$ cat src/rtl/glb_strm_traffic_engine_pkg.sv
// Shared types and helpers for the GLB stream traffic engine.
package glb_tb_pkg;

  typedef enum logic [1:0] {
    ST_IDLE     = 2'd0,
    ST_RUN      = 2'd1,
    ST_WAIT_IRQ = 2'd2,
    ST_DONE     = 2'd3
  } state_e;

  typedef enum logic {
    MODE_INCR = 1'b0,
    MODE_LFSR = 1'b1
  } mode_e;

  localparam logic [15:0] DEFAULT_LFSR_POLY = 16'hB400;

  // Widest pattern word supported by the helper below.
  localparam int unsigned PAT_MAX_W = 64;

  // Per-channel word: pattern value XOR the zero-extended channel index.
  function automatic logic [PAT_MAX_W-1:0] pattern_xor_ch(input logic [PAT_MAX_W-1:0] pat,
                                                          input int unsigned ch);
    return pat ^ PAT_MAX_W'(ch);
  endfunction

endpackage

$ cat src/rtl/glb_strm_traffic_engine_pattern_gen.sv
// Single-channel pattern generator: incrementing or Galois LFSR sequence.
module glb_pattern_gen
  import glb_tb_pkg::*;
#(
  parameter int unsigned           WIDTH = 16,
  parameter logic [WIDTH-1:0]      POLY  = WIDTH'(DEFAULT_LFSR_POLY)
) (
  input  logic             clk,
  input  logic             reset,
  input  logic             i_load,
  input  mode_e            i_mode,
  input  logic [WIDTH-1:0] i_seed,
  input  logic             i_advance,
  output logic [WIDTH-1:0] o_value
);

  mode_e            r_mode;
  logic [WIDTH-1:0] r_value;
  logic [WIDTH-1:0] w_step;

  // Next sequence value from the current one.
  always_comb begin
    if (r_mode == MODE_LFSR) begin
      w_step = (r_value >> 1) ^ (r_value[0] ? POLY : '0);
    end else begin
      w_step = r_value + WIDTH'(1);
    end
  end

  // Load seed (zero seed is illegal for the LFSR, so it becomes 1), else step on advance.
  always_ff @(posedge clk) begin
    if (reset) begin
      r_mode  <= MODE_INCR;
      r_value <= '0;
    end else if (i_load) begin
      r_mode  <= i_mode;
      r_value <= (i_mode == MODE_LFSR && i_seed == '0) ? WIDTH'(1) : i_seed;
    end else if (i_advance) begin
      r_value <= w_step;
    end
  end

  assign o_value = r_value;

endmodule

$ cat src/rtl/glb_strm_traffic_engine.sv
// Per-tile f2g stream generator and g2f checker with irq tracking and watchdog.
module glb_strm_traffic_engine
  import glb_tb_pkg::*;
#(
  parameter int unsigned              NUM_CH         = 4,
  parameter int unsigned              DATA_WIDTH     = 16,
  parameter int unsigned              LEN_WIDTH      = 16,
  parameter int unsigned              ERR_WIDTH      = 16,
  parameter int unsigned              TIMEOUT_CYCLES = 1000000,
  parameter logic [DATA_WIDTH-1:0]    LFSR_POLY      = DATA_WIDTH'(DEFAULT_LFSR_POLY)
) (
  input  logic                           clk,
  input  logic                           reset,
  input  logic                           start,
  input  logic                           mode,
  input  logic [DATA_WIDTH-1:0]          seed,
  input  logic [LEN_WIDTH-1:0]           length,
  input  logic [NUM_CH-1:0]              ch_en,
  input  logic                           stall,
  output logic [NUM_CH*DATA_WIDTH-1:0]   data_f2g,
  output logic [NUM_CH-1:0]              data_valid_f2g,
  input  logic [NUM_CH*DATA_WIDTH-1:0]   data_g2f,
  input  logic [NUM_CH-1:0]              data_valid_g2f,
  input  logic                           strm_f2g_interrupt,
  input  logic                           strm_g2f_interrupt,
  output logic                           busy,
  output logic                           done,
  output logic                           pass,
  output logic                           timeout,
  output logic [ERR_WIDTH-1:0]           err_count,
  output logic [$clog2(NUM_CH)-1:0]      first_err_ch
);

  localparam int unsigned CH_W      = $clog2(NUM_CH);
  localparam int unsigned POP_W     = $clog2(NUM_CH + 1);
  localparam int unsigned SUM_W     = ERR_WIDTH + POP_W;
  localparam logic [31:0] WDOG_LAST = 32'(TIMEOUT_CYCLES - 1);

  state_e                         r_state, w_state_next;
  logic [LEN_WIDTH-1:0]           r_len, r_sent;
  logic [LEN_WIDTH-1:0]           r_rcv [NUM_CH];
  logic [NUM_CH-1:0]              r_ch_en;
  logic [31:0]                    r_wdog;
  logic                           r_irq_f2g, r_irq_g2f;
  logic [ERR_WIDTH-1:0]           r_err_count;
  logic [CH_W-1:0]                r_first_err_ch;
  logic                           r_pass, r_timeout;
  logic [NUM_CH-1:0]              r_valid_f2g;
  logic [NUM_CH*DATA_WIDTH-1:0]   r_data_f2g;

  logic                           w_accept, w_active, w_issue, w_rx_done, w_wdog_hit, w_to_done;
  logic [DATA_WIDTH-1:0]          w_f2g_pat;
  logic [DATA_WIDTH-1:0]          w_exp_pat [NUM_CH];
  logic [NUM_CH-1:0]              w_rx_take, w_rx_err, w_f2g_valid;
  logic [NUM_CH*DATA_WIDTH-1:0]   w_f2g_data;
  logic [POP_W-1:0]               w_err_pop;
  logic [CH_W-1:0]                w_err_lowest;
  logic                           w_err_found;
  logic [SUM_W-1:0]               w_err_sum;
  logic [ERR_WIDTH-1:0]           w_err_next;

  assign w_accept   = start && (r_state == ST_IDLE);
  assign w_active   = (r_state == ST_RUN) || (r_state == ST_WAIT_IRQ);
  assign w_issue    = (r_state == ST_RUN) && (r_sent < r_len) && !stall;
  assign w_wdog_hit = w_active && (r_wdog >= WDOG_LAST);
  assign w_to_done  = w_active && (w_state_next == ST_DONE);

  glb_pattern_gen #(.WIDTH(DATA_WIDTH), .POLY(LFSR_POLY)) u_f2g_gen (
    .clk(clk), .reset(reset), .i_load(w_accept), .i_mode(mode_e'(mode)),
    .i_seed(seed), .i_advance(w_issue), .o_value(w_f2g_pat)
  );

  for (genvar g = 0; g < NUM_CH; g++) begin : g_exp
    glb_pattern_gen #(.WIDTH(DATA_WIDTH), .POLY(LFSR_POLY)) u_exp_gen (
      .clk(clk), .reset(reset), .i_load(w_accept), .i_mode(mode_e'(mode)),
      .i_seed(seed), .i_advance(w_rx_take[g]), .o_value(w_exp_pat[g])
    );
  end

  // Next f2g beat: enabled channels carry pattern XOR channel, others stay zero.
  always_comb begin
    w_f2g_valid = '0;
    w_f2g_data  = '0;
    for (int unsigned c = 0; c < NUM_CH; c++) begin
      if (w_issue && r_ch_en[c]) begin
        w_f2g_valid[c] = 1'b1;
        w_f2g_data[c*DATA_WIDTH +: DATA_WIDTH] =
          DATA_WIDTH'(pattern_xor_ch(PAT_MAX_W'(w_f2g_pat), c));
      end
    end
  end

  // Classify returning words: in-window words advance the expectation, excess or wrong words are errors.
  always_comb begin
    w_rx_take = '0;
    w_rx_err  = '0;
    w_rx_done = 1'b1;
    for (int unsigned c = 0; c < NUM_CH; c++) begin
      if (r_ch_en[c] && r_rcv[c] != r_len) w_rx_done = 1'b0;
      if (w_active && data_valid_g2f[c]) begin
        if (!r_ch_en[c] || r_rcv[c] == r_len) begin
          w_rx_err[c] = 1'b1;
        end else begin
          w_rx_take[c] = 1'b1;
          if (data_g2f[c*DATA_WIDTH +: DATA_WIDTH] !=
              DATA_WIDTH'(pattern_xor_ch(PAT_MAX_W'(w_exp_pat[c]), c)))
            w_rx_err[c] = 1'b1;
        end
      end
    end
  end

  // Per-cycle error popcount, lowest erroring channel and saturating total.
  always_comb begin
    w_err_pop    = '0;
    w_err_lowest = '0;
    w_err_found  = 1'b0;
    for (int unsigned c = 0; c < NUM_CH; c++) begin
      if (w_rx_err[c]) begin
        w_err_pop = w_err_pop + POP_W'(1);
        if (!w_err_found) begin
          w_err_lowest = CH_W'(c);
          w_err_found  = 1'b1;
        end
      end
    end
    w_err_sum  = SUM_W'(r_err_count) + SUM_W'(w_err_pop);
    w_err_next = (w_err_sum[SUM_W-1:ERR_WIDTH] != '0) ? '1 : w_err_sum[ERR_WIDTH-1:0];
  end

  // Run sequencing; the watchdog overrides normal completion.
  always_comb begin
    w_state_next = r_state;
    case (r_state)
      ST_IDLE:     if (start) w_state_next = ST_RUN;
      ST_RUN:      if (w_wdog_hit) w_state_next = ST_DONE;
                   else if (r_sent == r_len && w_rx_done) w_state_next = ST_WAIT_IRQ;
      ST_WAIT_IRQ: if (w_wdog_hit || (r_irq_f2g && r_irq_g2f)) w_state_next = ST_DONE;
      ST_DONE:     w_state_next = ST_IDLE;
      default:     w_state_next = ST_IDLE;
    endcase
  end

  // State register.
  always_ff @(posedge clk) begin
    if (reset) r_state <= ST_IDLE;
    else       r_state <= w_state_next;
  end

  // Run bookkeeping: config capture, counters, irq flags, error tracking and result.
  always_ff @(posedge clk) begin
    if (reset) begin
      r_len <= '0; r_sent <= '0; r_ch_en <= '0; r_wdog <= '0;
      r_irq_f2g <= 1'b0; r_irq_g2f <= 1'b0;
      r_err_count <= '0; r_first_err_ch <= '0; r_pass <= 1'b0; r_timeout <= 1'b0;
      for (int unsigned c = 0; c < NUM_CH; c++) r_rcv[c] <= '0;
    end else if (w_accept) begin
      r_len <= length; r_sent <= '0; r_ch_en <= ch_en; r_wdog <= '0;
      r_irq_f2g <= 1'b0; r_irq_g2f <= 1'b0;
      r_err_count <= '0; r_first_err_ch <= '0; r_pass <= 1'b0; r_timeout <= 1'b0;
      for (int unsigned c = 0; c < NUM_CH; c++) r_rcv[c] <= '0;
    end else if (w_active) begin
      r_wdog <= r_wdog + 32'd1;
      if (strm_f2g_interrupt) r_irq_f2g <= 1'b1;
      if (strm_g2f_interrupt) r_irq_g2f <= 1'b1;
      if (w_issue) r_sent <= r_sent + LEN_WIDTH'(1);
      for (int unsigned c = 0; c < NUM_CH; c++)
        if (w_rx_take[c]) r_rcv[c] <= r_rcv[c] + LEN_WIDTH'(1);
      r_err_count <= w_err_next;
      if (r_err_count == '0 && w_rx_err != '0) r_first_err_ch <= w_err_lowest;
      // Result is captured on the DONE entry edge so pass is valid alongside done.
      if (w_to_done) begin
        r_timeout <= w_wdog_hit;
        r_pass    <= (w_err_next == '0) && !w_wdog_hit;
      end
    end
  end

  // Registered f2g output stage.
  always_ff @(posedge clk) begin
    if (reset) begin
      r_valid_f2g <= '0;
      r_data_f2g  <= '0;
    end else begin
      r_valid_f2g <= w_f2g_valid;
      r_data_f2g  <= w_f2g_data;
    end
  end

  assign data_f2g       = r_data_f2g;
  assign data_valid_f2g = r_valid_f2g;
  assign busy           = w_active;
  assign done           = (r_state == ST_DONE);
  assign pass           = r_pass;
  assign timeout        = r_timeout;
  assign err_count      = r_err_count;
  assign first_err_ch   = r_first_err_ch;

endmodule

$ cat config.mk
export PLATFORM = asap7
export DESIGN_NAME = glb_strm_traffic_engine
export DESIGN_NICKNAME = d
export VERILOG_FILES = /design/src/rtl/glb_strm_traffic_engine_pkg.sv /design/src/rtl/glb_strm_traffic_engine_pattern_gen.sv /design/src/rtl/glb_strm_traffic_engine.sv
export SDC_FILE = /design/constraint.sdc
export NUM_CORES = 1
export LEC_CHECK = 0
export BUFFER_PORTS_ARGS = -buffer_cell BUFx2_ASAP7_75t_R
export CAP_MARGIN = 20
export CORE_ASPECT_RATIO = 1.5
export CORE_UTILIZATION = 60
export CORNER = BC
export CTS_BUF_LIST = BUFx16f_ASAP7_75t_R
export DETAILED_ROUTE_END_ITERATION = 10
export HOLD_SLACK_MARGIN = 2.0
export PLACE_DENSITY = 0.82
export SYNTH_ARGS = -nofsm -noshare
export SYNTH_HDL_FRONTEND = slang
export SYNTH_SLANG_ARGS = --single-unit
$ cat constraint.sdc
# times in ps, capacitances in fF
create_clock -name clk -period 540 [get_ports clk]
set_input_delay 81 -clock clk [delete_from_list [all_inputs] [get_ports clk]]
set_output_delay 81 -clock clk [all_outputs]
set_load 0.5 [all_outputs]
$ cat asap7_excerpts/config.mk
# Some lines of asap7/config.mk
# A value set with ?= is a default, which the design's own settings replace.
export DONT_USE_CELLS          = *x1p*_ASAP7* *xp*_ASAP7*
export DONT_USE_CELLS          += SDF* ICG*
export MIN_ROUTING_LAYER       ?= M2
export MIN_CLK_ROUTING_LAYER   ?= M4
export MAX_ROUTING_LAYER       ?= M7
$ cat asap7_excerpts/tech.lef
# Some lines of asap7/lef/asap7_tech_1x_201209.lef
LAYER M1
  TYPE ROUTING ;
  DIRECTION VERTICAL ;
  PITCH 0.036 ;
  WIDTH 0.018 ;
END M1
LAYER M2
  TYPE ROUTING ;
  DIRECTION HORIZONTAL ;
  WIDTH 0.018 ;
  PITCH 0.045 0.036 ;
END M2
LAYER M3
  TYPE ROUTING ;
  DIRECTION VERTICAL ;
  PITCH 0.036 ;
  WIDTH 0.018 ;
END M3
LAYER M4
  TYPE ROUTING ;
  DIRECTION HORIZONTAL ;
  PITCH 0.048 ;
  WIDTH 0.024 ;
END M4
LAYER M5
  TYPE ROUTING ;
  DIRECTION VERTICAL ;
  PITCH 0.048 ;
  WIDTH 0.024 ;
END M5
LAYER M6
  TYPE ROUTING ;
  DIRECTION HORIZONTAL ;
  PITCH 0.064 ;
  WIDTH 0.032 ;
END M6
LAYER M7
  TYPE ROUTING ;
  DIRECTION VERTICAL ;
  PITCH 0.064 ;
  WIDTH 0.032 ;
  TYPE ROUTING ;
  DIRECTION VERTICAL ;
END M7
# Some lines of asap7/lef/asap7sc7p5t_28_R_1x_220121a.lef
SITE asap7sc7p5t
  CLASS CORE ;
  SIZE 0.054 BY 0.270 ;
END asap7sc7p5t
$ cat asap7_excerpts/setRC.tcl
# Some lines of asap7/setRC.tcl
# Resistance in kohm and capacitance in fF, per um of wire. Final timing uses extracted values instead.
set_layer_rc -layer M2 -resistance 4.62311E-02 -capacitance 1.84542E-01
set_layer_rc -layer M3 -resistance 3.63251E-02 -capacitance 1.53955E-01
set_layer_rc -layer M4 -resistance 2.03083E-02 -capacitance 1.89434E-01
set_layer_rc -layer M5 -resistance 1.93005E-02 -capacitance 1.71593E-01
set_layer_rc -layer M6 -resistance 1.18619E-02 -capacitance 1.76146E-01
set_layer_rc -layer M7 -resistance 1.25311E-02 -capacitance 1.47030E-01
set_wire_rc -signal -resistance 3.23151E-02 -capacitance 1.73323E-01
set_wire_rc -clock -resistance 5.13971E-02 -capacitance 1.44549E-01
$ cat asap7_excerpts/cells.lib
/* An excerpt, not the whole library; the values are those that the flow read. Cells: for some kinds
   of gate, the type with the most instances after synthesis of run 1. Some cells of the worst setup
   path after synthesis of run 1 are included. Delay tables are given for some arcs of that path,
   cut to the rows and columns near its slews and loads. Further tables are examples, with their
   first few index points only. Units and nominal conditions, the same in each file, are given once.
   Other cells, attributes and tables are omitted. */
/* asap7/lib/NLDM/asap7sc7p5t_INVBUF_RVT_FF_nldm_220122.lib.gz */
library (asap7sc7p5t_INVBUF_RVT_FF_nldm_211120) {
  delay_model : table_lookup;
  capacitive_load_unit (1,ff);
  leakage_power_unit : "1pW";
  time_unit : "1ps";
  voltage_unit : "1V";
  nom_temperature : 0;
  nom_voltage : 0.77;
  operating_conditions (PVT_0P77V_0C) {
    process : 1;
    temperature : 0;
    voltage : 0.77;
  }
  lu_table_template (delay_template_7x7_x1) {
    variable_1 : input_net_transition;
    variable_2 : total_output_net_capacitance;
  }
  cell (BUFx2_ASAP7_75t_R) {
    area : 0.0729;
    leakage_power () {
      value : 86.9786;
    }
    pin (Y) {
      direction : output;
      function : "A";
    }
    pin (A) {
      direction : input;
      capacitance : 0.577042;
    }
  }
  cell (BUFx6f_ASAP7_75t_R) {
    area : 0.1458;
    pin (Y) {
      direction : output;
      function : "A";
      timing () {
        related_pin : "A";
        timing_sense : positive_unate;
        timing_type : combinational;
        cell_fall (delay_template_7x7_x1) {
          index_1 ("5, 10, 20");
          index_2 ("2.88, 5.76");
          values ( \
            "11.6621, 13.293", \
            "13.3651, 14.9841", \
            "16.4406, 18.0847" \
          );
        }
      }
    }
    pin (A) {
      direction : input;
      capacitance : 1.33316;
    }
  }
  cell (INVx1_ASAP7_75t_R) {
    area : 0.04374;
    leakage_power () {
      value : 32.6162;
    }
    pin (Y) {
      direction : output;
      function : "!A";
    }
    pin (A) {
      direction : input;
      capacitance : 0.683716;
    }
  }
}
/* asap7/lib/NLDM/asap7sc7p5t_SIMPLE_RVT_FF_nldm_211120.lib.gz */
library (asap7sc7p5t_SIMPLE_RVT_FF_nldm_250407) {
  lu_table_template (delay_template_7x7) {
    variable_1 : input_net_transition;
    variable_2 : total_output_net_capacitance;
  }
  power_lut_template (power_template_7x7) {
    variable_1 : input_transition_time;
    variable_2 : total_output_net_capacitance;
  }
  cell (AND2x4_ASAP7_75t_R) {
    area : 0.1458;
    pin (Y) {
      direction : output;
      function : "(A * B)";
      timing () {
        related_pin : "B";
        timing_sense : positive_unate;
        timing_type : combinational;
        cell_rise (delay_template_7x7) {
          index_1 ("5, 10");
          index_2 ("2.88, 5.76");
          values ( \
            "14.0492, 16.5452", \
            "15.5063, 17.9984" \
          );
        }
      }
    }
    pin (A) {
      direction : input;
      capacitance : 1.12829;
    }
    pin (B) {
      direction : input;
      capacitance : 1.0873;
    }
  }
  cell (NOR2x1_ASAP7_75t_R) {
    area : 0.08748;
    cell_leakage_power : 45.8729;
    leakage_power () {
      value : 45.8729;
    }
    pin (Y) {
      direction : output;
      function : "(!A * !B)";
      internal_power () {
        related_pin : "B";
        rise_power (power_template_7x7) {
          index_1 ("5, 10");
          index_2 ("0.72, 1.44, 2.88");
          values ( \
            "0.582777, 0.596245, 0.607077", \
            "0.567803, 0.578972, 0.593691" \
          );
        }
      }
    }
    pin (A) {
      direction : input;
      capacitance : 1.08944;
    }
    pin (B) {
      direction : input;
      capacitance : 1.10419;
    }
  }
  cell (OR2x2_ASAP7_75t_R) {
    area : 0.08748;
    pin (Y) {
      direction : output;
      function : "(A) + (B)";
      timing () {
        related_pin : "B";
        timing_sense : positive_unate;
        timing_type : combinational;
        cell_fall (delay_template_7x7) {
          index_1 ("5, 10, 20");
          index_2 ("1.44, 2.88, 5.76");
          values ( \
            "16.225, 18.6723, 22.7741", \
            "17.7157, 20.1673, 24.2669", \
            "20.7449, 23.1828, 27.2918" \
          );
        }
      }
    }
    pin (A) {
      direction : input;
      capacitance : 0.574119;
    }
    pin (B) {
      direction : input;
      capacitance : 0.572042;
    }
  }
  cell (XOR2x2_ASAP7_75t_R) {
    area : 0.16038;
    pin (Y) {
      direction : output;
      function : "(A * !B) + (!A * B)";
      timing () {
        related_pin : "B";
        timing_sense : non_unate;
        timing_type : combinational;
        cell_rise (delay_template_7x7) {
          index_1 ("5, 10, 20");
          index_2 ("1.44, 2.88");
          values ( \
            "23.7563, 26.3745", \
            "25.3921, 28.0178", \
            "28.3523, 30.9757" \
          );
        }
      }
    }
    pin (A) {
      direction : input;
      capacitance : 0.995826;
    }
    pin (B) {
      direction : input;
      capacitance : 1.08174;
    }
  }
}
/* asap7/lib/NLDM/asap7sc7p5t_SEQ_RVT_FF_nldm_220123.lib */
library (asap7sc7p5t_SEQ_RVT_FF_nldm_220123) {
  lu_table_template (delay_template_7x7) {
    variable_1 : input_net_transition;
    variable_2 : total_output_net_capacitance;
  }
  power_lut_template (passive_power_template_7x1) {
    variable_1 : input_transition_time;
  }
  cell (DFFHQNx1_ASAP7_75t_R) {
    area : 0.2916;
    leakage_power () {
      value : 150.698;
    }
    pin (QN) {
      direction : output;
      function : "IQN";
      timing () {
        related_pin : "CLK";
        timing_sense : non_unate;
        timing_type : rising_edge;
        cell_fall (delay_template_7x7) {
          index_1 ("5, 10");
          index_2 ("2.88, 5.76");
          values ( \
            "41.5655, 50.4255", \
            "43.095, 51.954" \
          );
        }
      }
    }
    pin (CLK) {
      direction : input;
      capacitance : 0.52201;
      internal_power () {
        when : "(!D * !QN)";
        fall_power (passive_power_template_7x1) {
          index_1 ("5, 10");
          values ( \
            "0.729938, 0.724046" \
          );
        }
      }
    }
    pin (D) {
      direction : input;
      capacitance : 0.62135;
    }
    ff (IQN,IQNN) {
      clocked_on : "CLK";
      next_state : "!D";
    }
  }
}
; The excerpt's cells in the synthesized netlist of run 1
[synth_cells_by_type]
columns = cell, count, total_area_um2
row1 = DFFHQNx1, 305, 88.938
row2 = INVx1, 171, 7.480
row3 = NOR2x1, 158, 13.822
row4 = BUFx2, 150, 10.935
row5 = XOR2x2, 111, 17.802
row6 = OR2x2, 72, 6.299
row7 = AND2x4, 1, 0.146
row8 = BUFx6f, 1, 0.146
row9 = types not in the excerpt (28), 1033, 110.487
row10 = all cells, 2002, 256.054

; Worst setup path after synthesis of run 1, arc by arc
; Ideal clock, no wire load.
[synth_path_start]
path_kind = reg2reg
launch_clk_at_ps = 0.0
[synth_arcs]
columns = cell, arc, edges, in_slew_ps, load_fF, arc_delay_ps
row1 = DFFHQNx1, CLK -> QN, rise -> fall, 0.0, 5.17, 47.1
row2 = XNOR2x1, B -> Y, fall -> fall, 35.4, 1.10, 21.7
row3 = OR5x1, D -> Y, fall -> fall, 14.1, 4.09, 44.5
row4 = OR4x1, C -> Y, fall -> fall, 28.5, 3.40, 38.0
row5 = OR3x1, C -> Y, fall -> fall, 23.4, 3.40, 31.0
row6 = OR3x1, C -> Y, fall -> fall, 21.7, 2.25, 27.5
row7 = OR2x2, B -> Y, fall -> fall, 16.3, 1.33, 19.4
row8 = BUFx6f, A -> Y, fall -> fall, 7.9, 5.69, 14.2
row9 = OR3x1, C -> Y, fall -> fall, 8.2, 2.88, 27.2
row10 = OR4x1, D -> Y, fall -> fall, 19.2, 0.63, 27.3
row11 = OR4x1, D -> Y, fall -> fall, 9.7, 2.31, 31.9
row12 = OR4x1, D -> Y, fall -> fall, 18.1, 2.25, 33.0
row13 = OR2x2, B -> Y, fall -> fall, 17.9, 1.68, 20.5
row14 = XOR2x2, B -> Y, fall -> rise, 8.8, 1.09, 24.3
row15 = AND2x4, B -> Y, rise -> rise, 8.0, 0.62, 13.0
[synth_path_end]
arrival_ps = 420.7
required_time_ps = 525.1
path_slack_ps = 104.4

==> results of run 1 <==
[stage by stage]
stage / hold slack [ps] / utilization (%) / area [um2] / total power, W
floorplan: 34.21 / - / 256.1 / 0.001332
global placement: 35.16 / 63.13 / 266.2 / 0.001373
detailed placement: 35.48 / 63.13 / 266.2 / 0.001378
CTS: 35.68 / 64.69 / 272.8 / 0.001982
global route: 36.25 / 64.69 / 272.8 / 0.002016
finish: 35.63 / 64.69 / 272.8 / 0.001982
[cells in the mapped netlist]
| cell | number | area [um2] |
|---|---|---|
| DFFHQNx1 | 305 | 88.94 |
| INVx1 | 171 | 7.480 |
| NOR2x1 | 158 | 13.82 |
| BUFx2 | 150 | 10.94 |
| OAI21x1 | 127 | 14.81 |
| NAND2x1 | 121 | 10.59 |
| XOR2x2 | 111 | 17.80 |
| OA21x2 | 110 | 11.23 |
| AO21x1 | 100 | 8.748 |
| AND3x1 | 97 | 8.486 |
| OR3x1 | 96 | 8.398 |
| XNOR2x2 | 91 | 14.59 |
| OA211x2 | 77 | 8.981 |
| OR2x2 | 72 | 6.299 |
| AND2x2 | 45 | 3.937 |
| OR4x1 | 40 | 4.082 |
| AOI21x1 | 25 | 2.916 |
| AND4x1 | 19 | 1.939 |
| OR5x1 | 16 | 1.866 |
| AO221x1 | 12 | 1.750 |
| OA22x2 | 10 | 1.458 |
| AO32x1 | 8 | 0.9331 |
| AND5x1 | 7 | 0.8165 |
| AO22x1 | 7 | 0.9185 |
| AOI22x1 | 5 | 0.7290 |
| AOI211x1 | 4 | 0.6998 |
| NOR3x1 | 4 | 0.6415 |
| OAI22x1 | 4 | 0.5832 |
| MAJx2 | 2 | 0.2624 |
| NAND3x1 | 2 | 0.3208 |
| AND2x4 | 1 | 0.1458 |
| AOI221x1 | 1 | 0.2041 |
| BUFx6f | 1 | 0.1458 |
| FAx1 | 1 | 0.2041 |
| OA31x2 | 1 | 0.2187 |
| XNOR2x1 | 1 | 0.1750 |
[power breakdown]
part           switching [W]  internal, W
logic               0.000154     0.000219
clock network       0.000302     0.000327
registers          0.0000814     0.000899
total               0.000538      0.00144
[path summary, 6_finish.rpt]
check	startpoint	endpoint	slack (ps)	cells past startpoint
worst max-delay path	r_len[12]$_SDFFE_PP0P_	pass$_SDFFE_PP0P_	78	13
worst min register to register	r_irq_f2g$_SDFFE_PP0P_	r_irq_f2g$_SDFFE_PP0P_	36	1
worst min-delay path	r_irq_f2g$_SDFFE_PP0P_	r_irq_f2g$_SDFFE_PP0P_	36	1
worst max register to register	r_len[12]$_SDFFE_PP0P_	pass$_SDFFE_PP0P_	78	13
[registers in the layout (all words and copies together), names as in the netlist, 2 cells and up]
register / flops
r_state: 2
data_valid_f2g: 4
data_f2g: 64
err_count: 16
g_exp.u_exp_gen.o_value: 64
r_wdog: 32
first_err_ch: 2
r_rcv: 64
r_ch_en: 4
r_len: 16
r_sent: 16
u_f2g_gen.o_value: 16
[cell type report]
| class | instances | area, um2 |
|---|---|---|
| Timing Repair Buffer | 212 | 15.75 |
| Inverter | 171 | 7.480 |
| Clock buffer | 19 | 6.094 |
| Tap cell | 186 | 5.424 |
| Fill cell | 2204 | 148.9 |
| Clock inverter | 7 | 0.4666 |
| Sequential cell | 305 | 88.95 |
| Multi-Input combinational cell | 1375 | 148.6 |
[layer usage]
layer | GRT usage, % | routed length (um) | vias to the layer above
M1 | - | - | 6874
M2 | 25.59 | 1892 | 9597
M3 | 28.66 | 2894 | 988
M4 | 2.143 | 454 | 95
M5 | 2.256 | 126 | 0
M6 | 0 | 0 | 0
M7 | 0 | 0 | -
[cell families after synthesis]
family                     synth area share, %
AOI/OAI and AO/OA                        21.16
xor gates and xnor gates                 12.72
adders and majority gates               0.1822
buffers and inverters                    7.249
DFF                                      34.73
and+or+nand+nor                          23.96
[worst max-delay path: stages (launching register included)]
cell and delay [ps]:
DFFHQNx1 69, XOR2x2 35, OR4x1 22, OR5x1 36, OA31x2 23, AO21x1 23
XNOR2x2 23, XNOR2x2 25, AND4x1 26, NOR3x1 46, OR4x1 48, XNOR2x2 22
OR5x1 34, OAI21x1 10
==> results.sh, run 1 <==
export IMPL_run_status="completed"
export IMPL_syn_area_um2=256.1
export IMPL_ys_seq_area_share_pct=34.73
export IMPL_clk_path_buf_depth=3
export IMPL_worst_slack_ps=77.53
export IMPL_num_rows=93
export IMPL_post_cts_setup_buffers=0
export IMPL_dpl_hpwl_um=4010
export IMPL_ant_nets=0
export IMPL_grt_max_degree=79
export IMPL_hold_class="flop to flop"
export IMPL_synth_nets=2114
export IMPL_syn_avg_cell_area_um2=0.1279
export IMPL_cts_sinks=305
export IMPL_area_delta_synth_final_pct=6.531
export IMPL_mostFrequentLayoutCell="DFFHQNx1"
export IMPL_grt_pass1_wl_um=8230
export IMPL_cts_root_buf="BUFx16f"
export IMPL_drt_pass1_iter_count=4
export IMPL_tightest_slew_ps=184.6
export IMPL_die_h_um=27.30
export IMPL_cts_buffers=16
export IMPL_port_buffers=200
export IMPL_place_congestion=0.5932
export IMPL_h_tree_depth=1
export IMPL_post_route_drc_count=0
export IMPL_nets=2193
export IMPL_clk_pin_slew_ps=14
export IMPL_syn_inst=2002
export IMPL_floorplan_initialDensity_pct=60.72
export IMPL_holdBufCountCts=0
export IMPL_finalHoldViolCount=0
export IMPL_ys_warn_count=1
export IMPL_die_area_um2=515.1
export IMPL_drive_above_1_share_pct=36.33
export IMPL_place_ws_ps=66.33
export IMPL_dp_cells=2249
export IMPL_ys_seq_elements=305
export IMPL_ir_drop_mv=3.186
export IMPL_grt_pass1_vias=16310
export IMPL_wl_um=5367
export IMPL_n_antenna_cell=0
export IMPL_vias_per_cell=7.716
export IMPL_power_leakage_nw=176.2
export IMPL_p_per_area_nw_per_um2=7267
export IMPL_fp_dieW_um=18.87
export IMPL_critPathLaunchType="flop"
export IMPL_drtIter0Drc=367
export IMPL_track_usage_pct=12.22
export IMPL_slew_headroom_pct=42.31
export IMPL_setup_viol=0
export IMPL_core_um2=421.7
export IMPL_end_kind="flop"
export IMPL_clock_skew_ps=8.116
export IMPL_layout_common_cells="DFFHQNx1 (304), BUFx2 (200), INVx1 (172)"
export IMPL_cts_tree="done"
export IMPL_cp_arrival_ps=507
export IMPL_finalSetupTns_ps=0
export IMPL_drv_cap=0
export IMPL_ios=201
export IMPL_min_period_over_period_pct=85.64
export IMPL_insertion_delay_ps=58
export IMPL_cts_resized=0
export IMPL_wl_per_cell_um=2.359
export IMPL_critPathKind="flop to flop"
export IMPL_rsz0062_at_grt="no"
export IMPL_slew_violations=0
export IMPL_cp_required_ps=585
export IMPL_fmax_mhz=2162
export IMPL_finalWorstPathRequiredPeriod_ps=462.5
export IMPL_fin_cells=2275
export IMPL_path_max_fanout=18
export IMPL_vias=17550
export IMPL_grt_ovfl_total=0
export IMPL_synth_cell_types=36
No activity file was read; power rests on OpenSTA's default activity.
==> inputs of run 2 (changes only) <==
- clock period: 540 -> 500 ps (I/O delays scaled with it)
==> run 2 against run 1 <==
Effect of this change: routed wire length increased by 1.0%; hold slack got worse by 3.9 ps; via count increased by 0.50%; critical path depth increased by 1; highest routed layer unchanged; global-route usage increased by 0.22 points.
==> results.sh, run 2 (same netlist as run 1, synthesis figures left out) <==
export IMPL_h_tree_depth=1
export IMPL_clock_skew_ps=7.660
export IMPL_fillers=2161
export IMPL_num_rows=93
export IMPL_grt_pass1_wl_um=8386
export IMPL_cts_buffers=16
export IMPL_post_route_drc_count=0
export IMPL_cts_root_buf="BUFx16f"
export IMPL_insertion_delay_ps=58
export IMPL_tightest_slew_ps=169.4
export IMPL_grt_pass1_vias=16530
export IMPL_place_ws_ps=39.95
export IMPL_n_antenna_cell=0
export IMPL_p_per_area_nw_per_um2=7746
export IMPL_worst_slack_ps=48.75
export IMPL_drt_pass1_iter_count=4
export IMPL_holdBufCountCts=0
export IMPL_floorplan_initialDensity_pct=60.72
export IMPL_vias_per_cell=7.714
export IMPL_die_h_um=27.30
export IMPL_end_kind="flop"
export IMPL_nets=2204
export IMPL_post_cts_setup_buffers=0
export IMPL_drv_cap=0
export IMPL_slew_headroom_pct=47.08
export IMPL_power_leakage_nw=176.9
export IMPL_setup_viol=0
export IMPL_hold_class="primary input to flop"
export IMPL_track_usage_pct=12.45
export IMPL_cts_tree="done"
export IMPL_port_buffers=200
export IMPL_cp_arrival_ps=498
export IMPL_dpl_hpwl_um=4087
export IMPL_finalWorstPathRequiredPeriod_ps=451.2
export IMPL_run_status="completed"
export IMPL_drtIter0Drc=415
export IMPL_vias=17640
export IMPL_ant_nets=0
export IMPL_critPathKind="flop to flop"
export IMPL_ios=201
export IMPL_die_area_um2=515.1
export IMPL_finalHoldViolCount=0
export IMPL_ir_drop_mv=3.558
export IMPL_wl_per_cell_um=2.371
export IMPL_clk_path_buf_depth=3
export IMPL_critPathLaunchType="flop"
export IMPL_cp_required_ps=547
export IMPL_slew_violations=0
export IMPL_place_congestion=0.5809
export IMPL_cts_sinks=305
export IMPL_area_delta_synth_final_pct=6.907
export IMPL_fmax_mhz=2216
export IMPL_fp_dieW_um=18.87
export IMPL_wl_um=5423
export IMPL_rsz0062_at_grt="no"
export IMPL_layout_common_cells="DFFHQNx1 (304), BUFx2 (200), INVx1 (173)"
export IMPL_drive_above_1_share_pct=36.65
export IMPL_core_um2=421.7
export IMPL_grt_max_degree=46
export IMPL_path_max_fanout=11
export IMPL_min_period_over_period_pct=90.25
export IMPL_clk_pin_slew_ps=20
export IMPL_finalSetupTns_ps=0
export IMPL_fin_cells=2287
export IMPL_grt_ovfl_total=0
export IMPL_mostFrequentLayoutCell="DFFHQNx1"
export IMPL_cts_resized=0
export IMPL_dp_cells=2260
==> run 2: final cells by class <==
cell class	instances	area [um2]	share of cell area, %
multi-input combinational	1375	148.6	54.29
timing repair buffer	223	16.65	6.083
clock inverter	10	1.166	0.4261
clock buffer	17	5.453	1.992
inverter	171	7.480	2.732
tap	186	5.424	1.981
sequential	305	88.95	32.50
==> run 2: worst paths after layout <==
| check | endpoint | slack [ps] | cells after the start | start |
|---|---|---|---|---|
| min reg2reg | r_irq_f2g$_SDFFE_PP0P_ | 35 | 1 | r_irq_f2g$_SDFFE_PP0P_ |
| max reg2reg | pass$_SDFFE_PP0P_ | 49 | 14 | r_len[12]$_SDFFE_PP0P_ |
| max | pass$_SDFFE_PP0P_ | 49 | 14 | r_len[12]$_SDFFE_PP0P_ |
| min | r_irq_f2g$_SDFFE_PP0P_ | 32 | 3 | strm_f2g_interrupt |
==> run 2: where the power goes <==
| part | switching [W] | internal, W | total [W] |
|---|---|---|---|
| Sequential | 0.0000805 | 0.000970 | 0.00105 |
| Combinational | 0.000175 | 0.000239 | 0.000413 |
| Clock | 0.000334 | 0.000323 | 0.000657 |
| Total | 0.000589 | 0.00153 | 0.00212 |
==> run 2: layer usage <==
layer	wire [um]	track usage, %	up-vias
M1	-	-	6896
M2	1876	26.06	9619
M3	2937	29.06	1012
M4	456	1.985	115
M5	153	2.661	0
M6	0	0	0
M7	0	0	-
==> run 2: worst max-delay path, stage by stage, from the launching register on <==
cell and delay, ps:
DFFHQNx1 67, XOR2x2 34, OR4x1 23, OR5x1 35, OA31x2 23, AO21x1 22
XNOR2x2 23, XNOR2x2 26, AND4x1 26, NOR3x1 32, BUFx3 31, OR5x1 35
OA21x2 15, OR5x1 32, OAI21x1 10
==> run 2: metrics by stage <==
stage / hold WS [ps] / total power, W / cell area (um2) / util [%]
after floorplan: 34.21 / 0.001438 / 256.1 / -
after global placement: 35.28 / 0.001486 / 267.1 / 63.34
after detailed placement: 35.91 / 0.001491 / 267.1 / 63.34
after CTS: 28.31 / 0.002120 / 273.7 / 64.91
after global routing: 29.51 / 0.002161 / 273.7 / 64.91
final: 31.72 / 0.002120 / 273.7 / 64.91
